File: config.mk
export PLATFORM = asap7
export DESIGN_NAME = fp_mul_arbiter_flat
export DESIGN_NICKNAME = d
export VERILOG_FILES = /design/src/rtl/fp_mul_arbiter_if.sv /design/src/rtl/fp_mul_arbiter.sv /design/src/flat_wrapper.sv
export SDC_FILE = /design/constraint.sdc
export NUM_CORES = 1
export LEC_CHECK = 0
export BUFFER_PORTS_ARGS = -buffer_cell BUFx2_ASAP7_75t_R
export CAP_MARGIN = 20
export CORE_AREA = 2 2 19.4 17.9
export CORNER = BC
export CTS_BUF_LIST = BUFx4_ASAP7_75t_R BUFx8_ASAP7_75t_R BUFx16f_ASAP7_75t_R
export DETAILED_ROUTE_END_ITERATION = 10
export DIE_AREA = 0 0 21.4 19.9
export GPL_TIMING_DRIVEN = 0
export PLACE_DENSITY = 0.73
export SLEW_MARGIN = 0
export SYNTH_ARGS = -nofsm -noshare
export SYNTH_HDL_FRONTEND = slang
export SYNTH_SLANG_ARGS = --single-unit
File: constraint.sdc
# times in ps, capacitances in fF
create_clock -name clk -period 230 [get_ports clk]
set_input_delay 57.5 -clock clk [delete_from_list [all_inputs] [get_ports clk]]
set_output_delay 57.5 -clock clk [all_outputs]
set_load 5 [all_outputs]
File: src/rtl/fp_mul_arbiter_if.sv
// Bundle of request, multiplier and response signals for fp_mul_arbiter.
// Handshake: a transfer happens on a rising edge where valid and ready are both high; the sender holds valid and payload until that edge.
interface fp_mul_arbiter_if #(
  parameter int NUM_REQ = 4,
  parameter int ID_W    = 2
);
  logic [NUM_REQ-1:0]    req_valid;
  logic [NUM_REQ-1:0]    req_ready;
  logic [32*NUM_REQ-1:0] req_a;
  logic [32*NUM_REQ-1:0] req_b;
  logic [31:0]           mul_a;
  logic [31:0]           mul_b;
  logic [31:0]           mul_out;
  logic                  resp_valid;
  logic                  resp_ready;
  logic [31:0]           resp_data;
  logic [ID_W-1:0]       resp_id;
  logic                  busy;
  logic [15:0]           op_count;
  logic [1:0]            dbg_state;

  modport slave (
    input  req_valid, req_a, req_b, mul_out, resp_ready,
    output req_ready, mul_a, mul_b, resp_valid, resp_data, resp_id, busy, op_count, dbg_state
  );

  modport master (
    output req_valid, req_a, req_b, mul_out, resp_ready,
    input  req_ready, mul_a, mul_b, resp_valid, resp_data, resp_id, busy, op_count, dbg_state
  );
endinterface

File: src/rtl/fp_mul_arbiter.sv
// Round-robin arbiter sharing one multicycle combinational FP multiplier among NUM_REQ requesters.
// One operation in flight: accept in IDLE, hold operands in WAIT, present the product in RESP.
module fp_mul_arbiter #(
  parameter int NUM_REQ     = 4,
  parameter int MUL_LATENCY = 2,
  parameter int ID_W        = 2
) (
  input  logic             clk,
  input  logic             rst_n,
  fp_mul_arbiter_if.slave  bus
);
  localparam int CNT_W = (MUL_LATENCY > 1) ? $clog2(MUL_LATENCY) : 1;

  typedef enum logic [1:0] {
    IDLE = 2'd0,
    WAIT = 2'd1,
    RESP = 2'd2
  } state_t;

  state_t             state_q, state_d;
  logic [ID_W-1:0]    rr_ptr_q, rr_ptr_d;
  logic [CNT_W-1:0]   cnt_q, cnt_d;
  logic [31:0]        mul_a_q, mul_a_d;
  logic [31:0]        mul_b_q, mul_b_d;
  logic [31:0]        resp_data_q, resp_data_d;
  logic [ID_W-1:0]    resp_id_q, resp_id_d;
  logic [15:0]        op_count_q, op_count_d;
  logic [NUM_REQ-1:0] req_ready_c;
  logic               grant_vld;
  logic [ID_W-1:0]    grant_idx;

  // First valid requester at or after rr_ptr, wrapping around.
  always_comb begin
    grant_vld = 1'b0;
    grant_idx = '0;
    for (int k = 0; k < NUM_REQ; k++) begin
      if (!grant_vld && bus.req_valid[(int'(rr_ptr_q) + k) % NUM_REQ]) begin
        grant_vld = 1'b1;
        grant_idx = ID_W'((int'(rr_ptr_q) + k) % NUM_REQ);
      end
    end
  end

  always_comb begin
    state_d     = state_q;
    rr_ptr_d    = rr_ptr_q;
    cnt_d       = cnt_q;
    mul_a_d     = mul_a_q;
    mul_b_d     = mul_b_q;
    resp_data_d = resp_data_q;
    resp_id_d   = resp_id_q;
    op_count_d  = op_count_q;
    req_ready_c = '0;
    case (state_q)
      IDLE: begin
        if (grant_vld) begin
          req_ready_c[grant_idx] = 1'b1;
          mul_a_d   = bus.req_a[int'(grant_idx)*32 +: 32];
          mul_b_d   = bus.req_b[int'(grant_idx)*32 +: 32];
          resp_id_d = grant_idx;
          rr_ptr_d  = (grant_idx == ID_W'(NUM_REQ - 1)) ? '0 : grant_idx + 1'b1;
          cnt_d     = CNT_W'(MUL_LATENCY - 1);
          state_d   = WAIT;
        end
      end
      WAIT: begin
        // Operands stay frozen so the multiplier path gets MUL_LATENCY full cycles.
        if (cnt_q != '0) begin
          cnt_d = cnt_q - 1'b1;
        end else begin
          resp_data_d = bus.mul_out;
          state_d     = RESP;
        end
      end
      RESP: begin
        if (bus.resp_ready) begin
          op_count_d = op_count_q + 16'd1;
          state_d    = IDLE;
        end
      end
      default: state_d = IDLE;
    endcase
  end

  always_ff @(posedge clk or negedge rst_n) begin
    if (!rst_n) begin
      state_q     <= IDLE;
      rr_ptr_q    <= '0;
      cnt_q       <= '0;
      mul_a_q     <= '0;
      mul_b_q     <= '0;
      resp_data_q <= '0;
      resp_id_q   <= '0;
      op_count_q  <= '0;
    end else begin
      state_q     <= state_d;
      rr_ptr_q    <= rr_ptr_d;
      cnt_q       <= cnt_d;
      mul_a_q     <= mul_a_d;
      mul_b_q     <= mul_b_d;
      resp_data_q <= resp_data_d;
      resp_id_q   <= resp_id_d;
      op_count_q  <= op_count_d;
    end
  end

  // No grant is visible while reset is held, even though the state reads IDLE.
  assign bus.req_ready  = rst_n ? req_ready_c : '0;
  assign bus.mul_a      = mul_a_q;
  assign bus.mul_b      = mul_b_q;
  assign bus.resp_valid = (state_q == RESP);
  assign bus.resp_data  = resp_data_q;
  assign bus.resp_id    = resp_id_q;
  assign bus.busy       = (state_q != IDLE);
  assign bus.op_count   = op_count_q;
  assign bus.dbg_state  = state_q;
endmodule

File: src/flat_wrapper.sv
// flat-port wrapper written by rule: the top's interface ports become plain ports
module fp_mul_arbiter_flat 
#(
  parameter int NUM_REQ     = 4,
  parameter int MUL_LATENCY = 2,
  parameter int ID_W        = 2
)
  (clk, rst_n, bus_req_valid, bus_req_a, bus_req_b, bus_mul_out, bus_resp_ready, bus_req_ready, bus_mul_a, bus_mul_b, bus_resp_valid, bus_resp_data, bus_resp_id, bus_busy, bus_op_count, bus_dbg_state);
  fp_mul_arbiter_if #(.NUM_REQ(NUM_REQ), .ID_W(ID_W)) bus_i ();
  input  logic clk;
  input  logic rst_n;
  input wire logic [$bits(bus_i.req_valid)-1:0] bus_req_valid;
  input wire logic [$bits(bus_i.req_a)-1:0] bus_req_a;
  input wire logic [$bits(bus_i.req_b)-1:0] bus_req_b;
  input wire logic [$bits(bus_i.mul_out)-1:0] bus_mul_out;
  input wire logic [$bits(bus_i.resp_ready)-1:0] bus_resp_ready;
  output wire logic [$bits(bus_i.req_ready)-1:0] bus_req_ready;
  output wire logic [$bits(bus_i.mul_a)-1:0] bus_mul_a;
  output wire logic [$bits(bus_i.mul_b)-1:0] bus_mul_b;
  output wire logic [$bits(bus_i.resp_valid)-1:0] bus_resp_valid;
  output wire logic [$bits(bus_i.resp_data)-1:0] bus_resp_data;
  output wire logic [$bits(bus_i.resp_id)-1:0] bus_resp_id;
  output wire logic [$bits(bus_i.busy)-1:0] bus_busy;
  output wire logic [$bits(bus_i.op_count)-1:0] bus_op_count;
  output wire logic [$bits(bus_i.dbg_state)-1:0] bus_dbg_state;
  assign bus_i.req_valid = bus_req_valid;
  assign bus_i.req_a = bus_req_a;
  assign bus_i.req_b = bus_req_b;
  assign bus_i.mul_out = bus_mul_out;
  assign bus_i.resp_ready = bus_resp_ready;
  assign bus_req_ready = bus_i.req_ready;
  assign bus_mul_a = bus_i.mul_a;
  assign bus_mul_b = bus_i.mul_b;
  assign bus_resp_valid = bus_i.resp_valid;
  assign bus_resp_data = bus_i.resp_data;
  assign bus_resp_id = bus_i.resp_id;
  assign bus_busy = bus_i.busy;
  assign bus_op_count = bus_i.op_count;
  assign bus_dbg_state = bus_i.dbg_state;
  fp_mul_arbiter #(.NUM_REQ(NUM_REQ), .MUL_LATENCY(MUL_LATENCY), .ID_W(ID_W)) u_core (.clk(clk), .rst_n(rst_n), .bus(bus_i));
endmodule
==> impl_metrics.py <==
metrics = {
    "routing": {
        "ant_nets": 0,
        "via_count": 11102,
        "post_drt_wl_per_cell_um": 2.83,
        "drt_iter0_drc": 313,
        "drcViolationCount": 0,
        "dr.pass1.iters": 4,
        "routed_wl_mm": 4.30,
        "viasPerCell": 7.30,
    },
    "clocking": {
        "htreeDepth": 4,
        "clk_latency_ps": 78,
        "cts_root_buf": "BUFx4",
        "clk_pin_slew_ps": 11,
        "cts_buffer_depth": 2,
        "cts_tree": "done",
        "clock_sinks": 119,
        "cts-buffers-inserted": 17,
    },
    "timing": {
        "tns_ps": -344,
        "hold_viol": 0,
        "rsz0062_at_grt": "true",
        "layout_setup_ws_ps": -84.6,
        "whs_ps": 1.12,
        "max_slew_margin_pct": 51.6,
        "min_period_ps": 315,
        "clock_skew_ps": 6.07,
        "drv_slew": 0,
        "tightest_slew_ps": 155,
        "fmax_mhz": 3180,
        "setup_viol": 6,
        "period_share_pct": 137,
    },
    "placement": {
        "port_buffers": 416,
        "gp_congestion": 0.611,
        "dp_slack_ps": -53.2,
        "dp_hpwl_mm": 3.42,
        "dp.cells": 1432,
    },
    "floorplan": {
        "die_area_um2": 426,
        "die_x_um": 21.4,
        "initial_utilization_pct": 39.7,
        "die_y_um": 19.9,
        "core_area_um2": 271,
        "io_pins": 417,
        "rows": 58,
    },
    "yosys": {
        "ys_types": 30,
        "syn_inst": 780,
        "syn_avg_cell_area_um2": 0.138,
        "ys_ff_latch": 119,
        "async_reset_ff_share_pct": 100,
        "synth.yosys.seq_area_share_pct": 41.9,
        "synth-main-ff-cell": "DFFASRHQNx1",
        "yosysWarnings": 1,
        "synth_area_um2": 108,
    },
    "worst_setup_path": {
        "cp-start-kind": "register",
        "cp_max_fo": 4,
        "worstSetupEndpointType": "primary output",
        "critPathMaxStageDelay_ps": 51,
        "crit_slowest_cell": "DFFASRHQNx1",
        "crit_path_cell_trace": "INVx1 > AO21x1 > AO222x2 > AND2x4 > BUFx12f > AND3x4 > BUFx6f",
        "crit_required_ps": 173,
        "critical_path_class": "register to primary output",
        "cp.arrival_ps": 257,
    },
    "final_layout": {
        "nNetsFinal": 1687,
        "areaGrowthSynthToFinish_pct": 50.9,
        "utilization_pct": 59.9,
        "layout.cells.non_filler": 1521,
        "drive_gt1_share_pct": 58.5,
        "diodes": 0,
        "fillerInstances": 1482,
    },
    "power_and_ir_drop": {
        "p_leak_nw": 81.5,
        "powerDensity_nw_per_um2": 41700,
        "ir_worst_vdd_mv": 9.81,
    },
    "global_routing": {
        "grt_max_degree": 44,
        "overflow": 0,
        "grt_pass1_wl_mm": 6.08,
        "grt_pass1_vias": 10102,
        "track_usage_pct": 11.7,
    },
    "job": {
        "maxCapViolCount": 0,
    },
    "outcome": {
        "status": "finished with violations",
        "violations": "negative setup slack",
    },
    "hold_path": {
        "hold_class": "primary input to register",
    },
}
[where the power goes]
| group | internal, mW | switching, mW | leakage [nW] | total (mW) |
|---|---|---|---|---|
| logic | 1.91 | 2.17 | 61.1 | 4.08 |
| clock network | 0.733 | 0.474 | 6.59 | 1.21 |
| registers | 1.30 | 0.186 | 13.8 | 1.49 |
| total | 3.95 | 2.83 | 81.5 | 6.78 |
[routing by layer]
layer / GRT usage [%] / up-vias / wire length, um
M1: - / 3971 / -
M2: 22.9 / 5772 / 1320
M3: 20.2 / 1018 / 1730
M4: 6.14 / 339 / 650
M5: 9.28 / 2 / 606
M6: 0 / 0 / 0
M7: 0 / - / 0
[logic make-up after synthesis]
family,count (synthesis),synth area share (%)
AOI/OAI and AO/OA,371,39.2
buffers and inverters,207,10.8
other,1,0.0406
xor gates and xnor gates,14,2.15
and+or+nand+nor,68,5.91
DFF,119,41.9
[cell usage after synthesis, types with 2 or more instances]
library cell  count  area share [%]
OA211x2         128              14
BUFx2            83             5.6
AO21x1          167              14
OA21x2            2            0.19
OR3x1             2            0.16
XNOR2x1           5            0.81
NOR2x1           36             2.9
XNOR2x2           9             1.3
DFFASRHQNx1     119              42
OA222x2          13             2.1
OR4x2             3            0.32
OAI21x1           6            0.65
AND2x2            7            0.57
OR4x1             4            0.38
AO222x2          52             8.4
NAND2x1           3            0.24
INVx1           121             4.9
OR3x4             3            0.37
AND3x1            6            0.49
[registers in the layout, summed over array words and instances, names as in the netlist]
name / count
u_core.bus.mul_a: 32
u_core.bus.resp_id: 2
u_core.bus.resp_data: 32
u_core.rr_ptr_q: 2
u_core.bus.dbg_state: 2
u_core.bus.op_count: 16
u_core.cnt_q: 1
u_core.bus.mul_b: 32
[what timing repair did]
action	in CTS	in global routing
gates resized for setup	35	24
hold endpoints to repair	61	4
setup buffers	14	4
hold buffers	38	4
endpoints found under the setup margin	74	72
pin swaps	7	5
[path summary, 6_finish.rpt]
| path | start | end | slack, ps | cells past startpoint |
|---|---|---|---|---|
| setup / recovery | u_core.rr_ptr_q[1] | bus_req_ready[1] | -85 | 7 |
| hold / removal | bus_resp_ready | u_core.bus.dbg_state[1] | 1 | 3 |
| min in group asynchronous | rst_n | u_core.bus.mul_a[19] | 10 | 3 |
| max in group asynchronous | rst_n | u_core.bus.mul_b[4] | 139 | 4 |
| setup reg to reg | u_core.bus.dbg_state[0] | u_core.bus.op_count[15] | 3 | 7 |
| hold reg to reg | u_core.cnt_q | u_core.cnt_q | 42 | 1 |
[final cells by class]
cell class	instances	area, um2	share of cell area [%]
Tie cell	119	5.21	3.20
Tap cell	116	3.38	2.08
Sequential cell	119	45.1	27.8
Multi-Input combinational cell	453	51.6	31.8
Clock inverter	15	3.08	1.89
Timing Repair Buffer	478	36.2	22.3
Clock buffer	17	5.23	3.22
Inverter	122	5.41	3.33
Buffer	82	7.25	4.46
[worst max-delay path: cells and delay by family, from the launching register on]
| kind | cells | cell delay, ps |
|---|---|---|
| compound gates | 2 | 54 |
| simple gates | 2 | 35 |
| buf+inv | 3 | 35 |
| flops | 1 | 51 |
[stage by stage]
stage / power (mW) / area (um2)
final: 6.78 / 163
after CTS: 6.73 / 161
after global routing: 6.98 / 163
after floorplan: 4.47 / 114
after detailed placement: 5.40 / 148
after global placement: 5.37 / 148
[cells in the final DEF, fill, tap and decap left out, types with 4 or more instances in the layout]
master	Yosys	final
AO222x2	52	52
AO21x1	167	166
BUFx3	1	31
INVx1	121	120
DFFASRHQNx1	119	119
BUFx6f	1	18
AND2x2	7	5
TIEHIx1	1	119
OA211x2	128	128
INVx5	1	5
OA222x2	13	13
OR4x1	4	4
XNOR2x1	5	5
XNOR2x2	9	9
OAI21x1	6	6
CKINVDCx5p33	0	4
AND3x4	0	4
BUFx2	83	507
BUFx16f	0	18
NOR2x1	36	35
No activity file was read; power rests on OpenSTA's default activity.
